<file path="config.mk">
export PLATFORM = ihp-sg13g2
export DESIGN_NAME = control_unit
export DESIGN_NICKNAME = d
export VERILOG_FILES = /design/src/rtl/control_unit_pkg.sv /design/src/rtl/control_unit_reg_select_decoder.sv /design/src/rtl/control_unit.sv
export SDC_FILE = /design/constraint.sdc
export NUM_CORES = 1
export LEC_CHECK = 0
export BUFFER_PORTS_ARGS = -buffer_cell sg13g2_buf_1
export CAP_MARGIN = 10
export CORE_AREA = 30 30 93 96
export DETAILED_ROUTE_END_ITERATION = 16
export DIE_AREA = 0 0 123 126
export GPL_TIMING_DRIVEN = 0
export HOLD_SLACK_MARGIN = 0.15
export PLACE_DENSITY = 0.71
export SLEW_MARGIN = 25
export SYNTH_ARGS = -nofsm -noshare
export SYNTH_HDL_FRONTEND = slang
export SYNTH_HIERARCHICAL = 1
export SYNTH_SLANG_ARGS = --single-unit
export TNS_END_PERCENT = 5
</file>
<file path="constraint.sdc">
create_clock -name clock -period 3 [get_ports clock]
set_clock_uncertainty 0.2 [all_clocks]
set_input_delay 0 -clock clock [delete_from_list [all_inputs] [get_ports clock]]
set_output_delay 0 -clock clock [all_outputs]
set_load 0.05 [all_outputs]
</file>
<file path="src/rtl/control_unit_pkg.sv">
// Shared definitions for the control unit slice.
//   - state_t    : FSM state encoding
//   - opcode_t   : instruction opcode field values (IR[7:6])
//   - REG_A/REG_G: bus bit indices of the accumulator input and ALU result registers
//   - reg_sel_t  : enable + 4-bit register index fed to reg_select_decoder
package control_unit_pkg;

  localparam int BUS_W = 16;

  localparam logic [3:0] REG_A = 4'd8;
  localparam logic [3:0] REG_G = 4'd9;

  typedef enum logic [2:0] {
    ST_RST   = 3'd0,
    ST_FETCH = 3'd1,
    ST_LATCH = 3'd2,
    ST_T1    = 3'd3,
    ST_T2    = 3'd4,
    ST_T3    = 3'd5,
    ST_WAIT  = 3'd6
  } state_t;

  typedef enum logic [1:0] {
    OP_MOV  = 2'b00,
    OP_WAIT = 2'b01,
    OP_ADD  = 2'b10,
    OP_XOR  = 2'b11
  } opcode_t;

  typedef struct packed {
    logic       en;
    logic [3:0] idx;
  } reg_sel_t;

  // Select a register on the bus: general registers r0-r7 or REG_A/REG_G.
  function automatic reg_sel_t sel(input logic [3:0] idx);
    return '{en: 1'b1, idx: idx};
  endfunction

  // Widen a 3-bit general-register field to a bus index.
  function automatic logic [3:0] gpr(input logic [2:0] r);
    return {1'b0, r};
  endfunction

endpackage

</file>
<file path="src/rtl/control_unit_reg_select_decoder.sv">
// reg_select_decoder: maps a 4-bit register index to a 16-bit one-hot bus value.
// Ports:
//   en     - when low the output is all zeros
//   idx    - register index (0-7 = r0-r7, 8 = A, 9 = G)
//   onehot - one-hot select; indices above 9 produce zero so bits 15:10 never assert
module reg_select_decoder
  import control_unit_pkg::*;
(
  input  logic             en,
  input  logic [3:0]       idx,
  output logic [BUS_W-1:0] onehot
);

  always_comb begin
    // NOTE: default assignment first so every path drives onehot and no latch is inferred.
    onehot = '0;
    if (en && (idx <= REG_G)) onehot[idx] = 1'b1;
  end

endmodule

</file>
<file path="src/rtl/control_unit.sv">
// control_unit: multi-cycle sequencer for a small bus-based datapath.
// Fetches an 8-bit instruction (opcode IR[7:6], rx IR[5:3], ry IR[2:0]) and
// steps the bus through MOV, ADD, XOR or WAIT.
// Ports:
//   clock       - system clock, rising edge
//   resetnot    - synchronous active-low reset
//   instruction - instruction word from instruction memory, captured in LATCH
//   go          - resume request, only honoured in WAIT
//   rout        - one-hot bus driver select (r0-r7, A=8, G=9)
//   ren         - one-hot register load enable, same map as rout
//   addxor      - ALU op (0 add, 1 xor), only meaningful in T2
//   increment   - program counter advance strobe (FETCH)
//   waiting     - high while stalled on WAIT
module control_unit
  import control_unit_pkg::*;
(
  input  logic             clock,
  input  logic             resetnot,
  input  logic [7:0]       instruction,
  input  logic             go,
  output logic [BUS_W-1:0] rout,
  output logic [BUS_W-1:0] ren,
  output logic             addxor,
  output logic             increment,
  output logic             waiting
);

  state_t     state, state_next;
  logic [7:0] ir;
  opcode_t    opcode;
  logic [2:0] rx, ry;
  reg_sel_t   rout_sel, ren_sel;

  assign opcode = opcode_t'(ir[7:6]);
  assign rx     = ir[5:3];
  assign ry     = ir[2:0];

  // State register.
  always_ff @(posedge clock) begin
    // NOTE: sequential state uses non-blocking assignments so every flop samples pre-edge values.
    if (!resetnot) state <= ST_RST;
    else           state <= state_next;
  end

  // Instruction register: loaded only at the end of LATCH, so instruction
  // changes at any other time cannot disturb the executing instruction.
  always_ff @(posedge clock) begin
    if (!resetnot)               ir <= '0;
    else if (state == ST_LATCH) ir <= instruction;
  end

  // Next-state logic. The WAIT branch is decided from the incoming word
  // because IR is only updated at the same edge.
  always_comb begin
    state_next = state;
    case (state)
      ST_RST:   state_next = ST_FETCH;
      ST_FETCH: state_next = ST_LATCH;
      ST_LATCH: state_next = (instruction[7:6] == OP_WAIT) ? ST_WAIT : ST_T1;
      ST_T1:    state_next = (opcode == OP_MOV) ? ST_FETCH : ST_T2;
      ST_T2:    state_next = ST_T3;
      ST_T3:    state_next = ST_FETCH;
      ST_WAIT:  state_next = go ? ST_FETCH : ST_WAIT;
      default:  state_next = ST_RST;
    endcase
  end

  // Output decode from state and IR only.
  always_comb begin
    rout_sel  = '0;
    ren_sel   = '0;
    addxor    = 1'b0;
    increment = 1'b0;
    waiting   = 1'b0;
    case (state)
      ST_FETCH: increment = 1'b1;
      ST_T1: begin
        if (opcode == OP_MOV) begin
          rout_sel = sel(gpr(ry));
          ren_sel  = sel(gpr(rx));
        end else begin
          rout_sel = sel(gpr(rx));
          ren_sel  = sel(REG_A);
        end
      end
      ST_T2: begin
        rout_sel = sel(gpr(ry));
        ren_sel  = sel(REG_G);
        addxor   = ir[6];  // 0 for ADD (10), 1 for XOR (11)
      end
      ST_T3: begin
        rout_sel = sel(REG_G);
        ren_sel  = sel(gpr(rx));
      end
      ST_WAIT: waiting = 1'b1;
      default: ;
    endcase
  end

  reg_select_decoder u_rout_dec (
    .en     (rout_sel.en),
    .idx    (rout_sel.idx),
    .onehot (rout)
  );

  reg_select_decoder u_ren_dec (
    .en     (ren_sel.en),
    .idx    (ren_sel.idx),
    .onehot (ren)
  );

endmodule
</file>
Yosys cells after proc, flatten, opt, wreduce, memory -nomap -nowiden

Cells that the tools add are included.

Register bits after elaboration: 11
Latch bits: 0
Memory bits (writable): 0
ROM bits: 0
Input port bits: 11
Output and inout bits: 35
Word-level logic and storage cells: 39
Memories: 0

Add/subtract/negate cells: 0
Multiply operators: 0
Div/mod/pow operators: 0
Order comparisons: 6
Equal/unequal tests: 7
Shifts and indexed selects: 0
Muxes and demuxes: 17
Bitwise gates (word level): 0
Reductions and logical operators: 7

Operators by type and width:

| cell                                                | count |
|---|---|
| 2-to-1 mux 16 bit                                   | 2 |
| case mux 5 bit (3 select lines)                     | 2 |
| case mux 3 bit (6 select lines)                     | 1 |
| 2-to-1 mux 3 bit                                    | 4 |
| < comparator 4 x 5 -> 1 bit, second input constant  | 2 |
| == test 3 bit, second input constant                | 3 |
| demux 1 bit (select 4 bit)                          | 2 |
| >= comparator 4 x 1 -> 1 bit, second input constant | 2 |
| <= comparator 4 bit, second input constant          | 2 |
| == test 3 x 2 -> 1 bit, second input constant       | 2 |
| 2-to-1 mux 1 bit                                    | 5 |
| logical AND 1 bit                                   | 4 |
| 2-to-1 mux 4 bit                                    | 1 |
| == test 3 x 1 -> 1 bit, second input constant       | 1 |
| logical NOT 3 bit                                   | 1 |
| == test 2 x 1 -> 1 bit, second input constant       | 1 |
| logical NOT 2 bit                                   | 1 |
| OR reduction 2 bit                                  | 1 |

Depth between registers and ports, before layout

Gate-level depths: netlist (run 1).

Depth after elaboration: 8
Mapped depth: 7
Depth with buffers taken out: 6

Hierarchy

The synthesis (run 1) kept the hierarchy.

Modules (own cells, without submodules):

| module                          | instances | cells each | area each (sq um) | seq. area each (sq um) |
|---|---|---|---|---|
| control_unit                    | 1         | 79         | 1,213.8           | 538.9 |
| reg_select_decoder (u_ren_dec)  | 1         | 24         | 208.7             | 0.0 |
| reg_select_decoder (u_rout_dec) | 1         | 23         | 203.2             | 0.0 |

Least setup slack after synthesis (run 1)

OpenSTA, ideal clock, no wires.

Path type: flip-flop to output port
From: register state[2]
To: output ren[9]
Arrival time: 1,493 ps
Data required time: 2,800 ps
Setup slack: 1,307 ps
Cell stages (with the launch flop): 7
Buffers on the path: 1
Cells stage by stage: dfrbpq_1 > buf_8 > nand3b_1 > o21ai_1 > a21o_1 > inv_1 > nor4_1

RTL lines:

| what                   | line               | source |
|---|---|---|
| start, declared        | control_unit.sv:28 | `state_t state, state_next;` |
| start signal, assigned | control_unit.sv:42 | `else state <= state_next;` |
| end, declared          | control_unit.sv:22 | `output logic [BUS_W-1:0] ren,` |

==> metrics, run 1 <==
via count=984; pins over their fanout limit=0; Metal2 WL=~2300 um; via/cell ratio=between 4 and 5; Final Critical Period=2.028 ns; pin slew with the least headroom to its limit=0.3045 ns; IO buf count=33; static leakage power=around 120 nW; post-synth top area cell=dfrbpq_1; Util after Layout=57.01%; Seq pwr share=between 60% and 70%; most frequent cell after synthesis=nor2_1; CTS Sinks=11; Worst Setup Slack, final=about 1 ns; CTS tree=built; WP buf/inv=3; # Taps=0; cell area after synthesis=1626 sq um; die area=~15000 sq um; Power Total=roughly 360 uW; initial antenna violation count=0; Worst-Skew Late Latency=between 0.15 and 0.2 ns; fillcell total=around 240; CTS resizes=0; DRT antenna net count=0; Fmax achieved=0.4930 GHz; top cell type's share of synthesized area=between 30% and 40%; synthesized instance count=126; share of layout cells above drive strength 1=under 10%; P&R area growth vs syn=40.62%; starting DRC count in detailed routing=between 90 and 100; Comb pwr share=around a quarter; CP cell instances=buf_8, buf_1, nand3b_1, o21ai_1, a21o_1, nand3b_1, nor3_2, buf_1; Slew Viols, Final=0; Clk pin slew, worst setup/hold paths=approximately 0.07 ns; Die X=approximately 120 um; Total GRT Usage=approximately 3.8%; CP Launch Type=flip-flop; Worst EP arrival=1.83 ns; slowest cell on the critical path=a21o_1; Syn Area/Cell=about 13 sq um; root buf cell=buf_2; Metal4 WL post-DR=roughly 86 um; synth warn=5; 1st-pass router iterations=4; global route total overflow=0; Post-Place Cells=181; Synth Register Bits=11; CORE AREA=4010 sq um; Synth Flop Type=dfrbpq_1; Slew HR=between 80 and 90%; Commonest cells post-synth=14 x nor2_1, 12 x buf_1, 11 x dfrbpq_1, 11 x nand2b_1; DRC=0; Cell Rows=17; gpl congestion=~0.55; Initial Utilization=between 40% and 50%; cts bufs inserted=3; Netlist cell types=26; Synth area leaders=dfrbpq_1 33%, nor2_1 6.3%, nand2b_1 6.1%, mux2_1 5.6%, buf_1 5.4%; Ports=46; DRT Wirelength=~4400 um; H-tree Lvls=1; Worst Path Required=around 2.8 ns; HPWL Detailed=3661 um; top cell family by delay on the critical path=simple AND/OR/NAND/NOR gates; Routed WL per cell=around 22 um; Worst IR Drop VDD=~1500 uV; Worst Path Class, Setup=reg -> out; clk buf depth=2; total negative slack=0 ns; Power Density=between 150 and 200 nW/um^2; Nets=211; largest net degree at the start of global routing=9; Max-Cap Viols=0; Die H=126 um; final setup vio count=0; hold crit path type=reg -> reg; CP Capture Type=output port; non-filler cells, final=roughly 200; status=completed; Fin. Hold Viols=0; fin crit share=67.61%; WL Metal3=between 1500 and 2000 um; Place WS=roughly 1.2 ns; internal power=between 200 and 300 uW; CP max FO=8; register area share after synthesis=between 30% and 40%; clock power share=15.0%; vias in the first global route=946; NetSw=90.59 uW; Worst path max stage delay=0.25 ns; Antenna diodes=0; RSZ-0062 raised after global routing=no; highest routing layer actually used=Metal4; switching share of power=between 20 and 30%; first-pass GRT wire length=6480 um
==> per-stage QoR <==
step                      hold WS, ns  area, sq um
final                          0.1946         2286
after global routing           0.2424         2286
after CTS                      0.1957         2286
after detailed placement     -0.02599         2025
after global placement       -0.03239         2010
after floorplan               -0.1154         1771
==> power by group through the flow <==
stage / Sequential, mW / Combinational (mW) / Clock (mW)
after floorplan: 0.218 / 0.0631 / 0
after global placement: 0.219 / 0.0741 / 0
after detailed placement: 0.220 / 0.0760 / 0
after CTS: 0.216 / 0.0883 / 0.0549
after global routing: 0.216 / 0.0971 / 0.0593
final: 0.216 / 0.0901 / 0.0540
==> final timing paths <==
check | startpoint | to | slack, ns | cells past startpoint
max | state[2]$_SDFF_PN0_ | ren[1] | 0.97 | 8
min reg2reg | state[1]$_SDFF_PN0_ | state[1]$_SDFF_PN0_ | 0.19 | 2
max reg2reg | state[2]$_SDFF_PN0_ | ir[2]$_SDFFE_PN0P_ | 1.23 | 9
min | state[1]$_SDFF_PN0_ | state[1]$_SDFF_PN0_ | 0.19 | 2
==> cells in the final DEF (no fill, tap or decap), drive strengths merged <==
master       instances
o21ai                7
tiehi               11
nand3                1
or2                  1
nor2b                2
nor2                14
nand3b               5
buf                 52
nor3                10
nand2                8
nor4                 4
dfrbpq              11
a21o                 1
tielo               12
a21oi                7
inv                 10
and2                 9
a22oi                1
and3                 1
mux2                 6
a221oi               1
nand2b              11
dlygate4sd3         14
==> layer usage <==
layer / vias up / global-route usage [%]
Metal3: 24 / 5.741
Metal2: 422 / 10.01
Metal1: 538 / -
Metal4: 0 / 0
Metal5: - / 0
==> sequential cells by signal (all words and copies together) (netlist names) <==
signal / flops
ir: 8
state: 3
==> logic make-up (layout without fill, tap and decap cells) <==
family | Yosys count | count (layout) | share of synthesized area (%)
buffers and inverters | 23 | 76 | 11.27
other | 3 | 23 | 1.339
and+or+nand+nor | 66 | 66 | 37.28
AOI/OAI and AO/OA | 17 | 17 | 10.15
DFF | 11 | 11 | 33.15
muxes | 6 | 6 | 6.808
==> cell type report <==
cell class	count	area (sq um)	area share, %
tie	23	166.9	7.302
sequential	11	538.9	23.57
inverter	9	48.99	2.143
timing repair buffer	49	482.6	21.11
multi-input combinational	89	881.8	38.57
buffer	14	134.3	5.873
clock buffer	3	27.22	1.190
clock inverter	1	5.443	0.2381
==> tightest hold or removal path: stages (launching register included) <==
cell      delay [ns]
dfrbpq_1        0.25
a21oi_1         0.09
nor2_1          0.03
==> timing repair <==
action / 4_1_cts / 5_1_grt
hold buffers: 14 / 0
setup buffers: 0 / 0
endpoints found under the hold margin: 11 / 0
Note: power is estimated with default switching activity, not from simulation.
==> run 2: changes to the inputs <==
clock period = 2.1 ns   (was 3 ns; I/O delays follow)
==> run 2 against run 1 <==
Net effect:
- final cell count is the same
- flip-flop and latch count is the same
- power grew 43%
- hold slack is the same
- utilization grew 0.18 points
- setup slack lost 0.84 ns
- critical path type unchanged
- register-to-register slack lost 0.90 ns
- clock power grew 43%
==> metrics, run 2 (same netlist as run 1, synthesis figures left out) <==
status=completed (unchanged); share of layout cells above drive strength 1=6.533% (was 4.523%); global route total overflow=0 (unchanged); DRC=0 (unchanged); CTS Sinks=11 (unchanged); first-pass GRT wire length=6480 um (unchanged); NetSw=129.6 uW (was 90.59 uW); Nets=211 (unchanged); Power Total=514.1 uW (was 359.8 uW); Clk pin slew, worst setup/hold paths=0.07 ns (about the same); H-tree Lvls=1 (unchanged); CP Launch Point=state[2]$_SDFF_PN0_ (unchanged); gpl congestion=0.5511 (unchanged); Power Density=224.2 nW/um^2 (was 157.4 nW/um^2); WP depth=8 (unchanged); Worst-Skew Late Latency=0.17 ns (about the same); cts bufs inserted=3 (unchanged); Slew Viols, Final=0 (unchanged); DRT antenna net count=0 (unchanged); Worst Path Required=1.90 ns (was 2.80 ns); HPWL Detailed=3661 um (unchanged); CTS tree=built (unchanged); non-filler cells, final=199 (unchanged); CP max FO=8 (unchanged); internal power=384.4 uW (was 269.1 uW); Seq pwr share=60.0% (about the same); 1st-pass router iterations=4 (unchanged); Ports=46 (unchanged); Antenna diodes=0 (unchanged); reg2reg setup slack=0.33 ns (was 1.23 ns); hold crit path type=reg -> reg (unchanged); Fin. Hold Viols=0 (unchanged); vias in the first global route=946 (unchanged); CP Capture Type=output port (unchanged); Comb pwr share=25.1% (was 25.0%); clk buf depth=2 (unchanged); CORE AREA=4010 sq um (unchanged); fin crit share=a little over nine tenths; Worst path max stage delay=0.24 ns (was 0.25 ns); P&R area growth vs syn=41.07% (was 40.62%); Crit Reg-Reg Startpoint=state[2]$_SDFF_PN0_ (unchanged); top flop regs=ir: 8 flops, state: 3 flops (unchanged); total negative slack=0 ns (unchanged); Routed WL per cell=22.04 um (was 21.93 um); # Taps=0 (unchanged); Initial Utilization=40.54% (unchanged); CP cell instances=buf_8, buf_1, nand3b_1, o21ai_1, a21o_1, nand3b_1, nor3_2, buf_2 (was buf_8, buf_1, nand3b_1, o21ai_1, a21o_1, nand3b_1, nor3_2, buf_1); Die X=123 um (unchanged); FF-to-FF End=ir[2]$_SDFFE_PN0P_ (unchanged); most frequent cells in the layout=43 x buf_1, 14 x nor2_1, 14 x dlygate4sd3_1, 12 x tielo (was 47 x buf_1, 14 x nor2_1, 14 x dlygate4sd3_1, 12 x tielo); static leakage power=117.7 nW (was 118.1 nW); largest net degree at the start of global routing=9 (unchanged); WP buf/inv=3 (unchanged); Most Frequent Cell on Critical Path=nand3b_1; Slew HR=88.20% (was 87.85%); Worst IR Drop VDD=2096 uV (was 1467 uV); max reg flops=8 (unchanged); Total GRT Usage=3.801% (unchanged); Worst Path Class, Setup=reg -> out (unchanged); final setup vio count=0 (unchanged); RSZ-0062 raised after global routing=no (unchanged); Post-CTS Setup Inserts=0 (unchanged); via count=982 (was 984); clock power share=15.0% (about the same); DRT Wirelength=4386 um (was 4365 um); Biggest register=ir (unchanged); Die H=126 um (unchanged); starting DRC count in detailed routing=110 (was 93); pins over their fanout limit=0 (unchanged); Cell Rows=17 (unchanged); Post-Place Cells=181 (unchanged); slowest cell on the critical path=o21ai_1 (was a21o_1); switching share of power=25.20% (was 25.18%); Worst EP arrival=1.77 ns (was 1.83 ns); Max-Cap Viols=0 (unchanged); Setup crit end=ren[1] (unchanged); Fmax achieved=between 0.5 and 0.6 GHz; die area=15500 sq um (unchanged); pin slew with the least headroom to its limit=0.2960 ns (was 0.3045 ns); Final Critical Period=1.967 ns; worst r2r path cells=9 (unchanged); Util after Layout=57.19% (was 57.01%); most common cell after layout, fill and taps aside=buf_1 (unchanged); IO buf count=33 (unchanged); top cell family by delay on the critical path=simple AND/OR/NAND/NOR gates (unchanged); root buf cell=buf_2 (unchanged); via/cell ratio=4.935 (was 4.945); initial antenna violation count=0 (unchanged); CP Launch Type=flip-flop (unchanged)
[run 2: how the worst min path moves through the flow]
stage,startpoint,to,slack [ns],cells after the start
after CTS,state[1]$_SDFF_PN0_,state[1]$_SDFF_PN0_,0.20,2
final,state[1]$_SDFF_PN0_,state[1]$_SDFF_PN0_,0.19,2
after detailed placement,instruction[2],ir[2]$_SDFFE_PN0P_,-0.03,3
after global routing,state[1]$_SDFF_PN0_,state[2]$_SDFF_PN0_,0.24,2
after global placement,instruction[2],ir[2]$_SDFFE_PN0P_,-0.03,3
after floorplan,resetnot,state[0]$_SDFF_PN0_,-0.12,2
[run 2: worst min-delay path, stage by stage (launching register included)]
cell,delay (ns)
dfrbpq_1,0.25
a21oi_1,0.09
nor2_1,0.03
[run 2: final cells by class]
class	instances	area (sq um)
Fill cell	237	1716
Multi-Input combinational cell	89	881.8
Sequential cell	11	538.9
Timing Repair Buffer	49	489.9
Tie cell	23	166.9
Buffer	14	134.3
Inverter	9	48.99
Clock buffer	3	27.22
Clock inverter	1	5.443
[run 2: routing by layer]
layer / GRT usage, % / routed length (um) / up-vias
Metal2: 10.01 / 2315 / 426
Metal3: 5.741 / 2003 / 19
Metal5: 0 / 0 / -
Metal1: - / - / 537
Metal4: 0 / 67 / 0
[run 2: stage by stage]
stage	hold slack (ns)	setup slack, ns	instance area, sq um
after floorplan	-0.1154	0.4067	1771
after global placement	-0.03239	0.5117	2010
after detailed placement	-0.02599	0.3118	2025
after CTS	0.1957	0.09495	2286
after global routing	0.2424	0.0001119	2293
final	0.1946	0.1333	2293
[run 2: power groups by stage]
| stage | logic [mW] | clock network (mW) | registers, mW |
|---|---|---|---|
| after global routing | 0.139 | 0.0847 | 0.309 |
| after CTS | 0.126 | 0.0784 | 0.308 |
| after global placement | 0.106 | 0 | 0.313 |
| final | 0.129 | 0.0771 | 0.308 |
| after floorplan | 0.0902 | 0 | 0.311 |
| after detailed placement | 0.109 | 0 | 0.314 |
[run 2: repair_timing]
action	CTS	global route
endpoints found under the hold margin	11	0
setup endpoints to repair	0	5
gates resized for setup	0	4
hold buffers	14	0
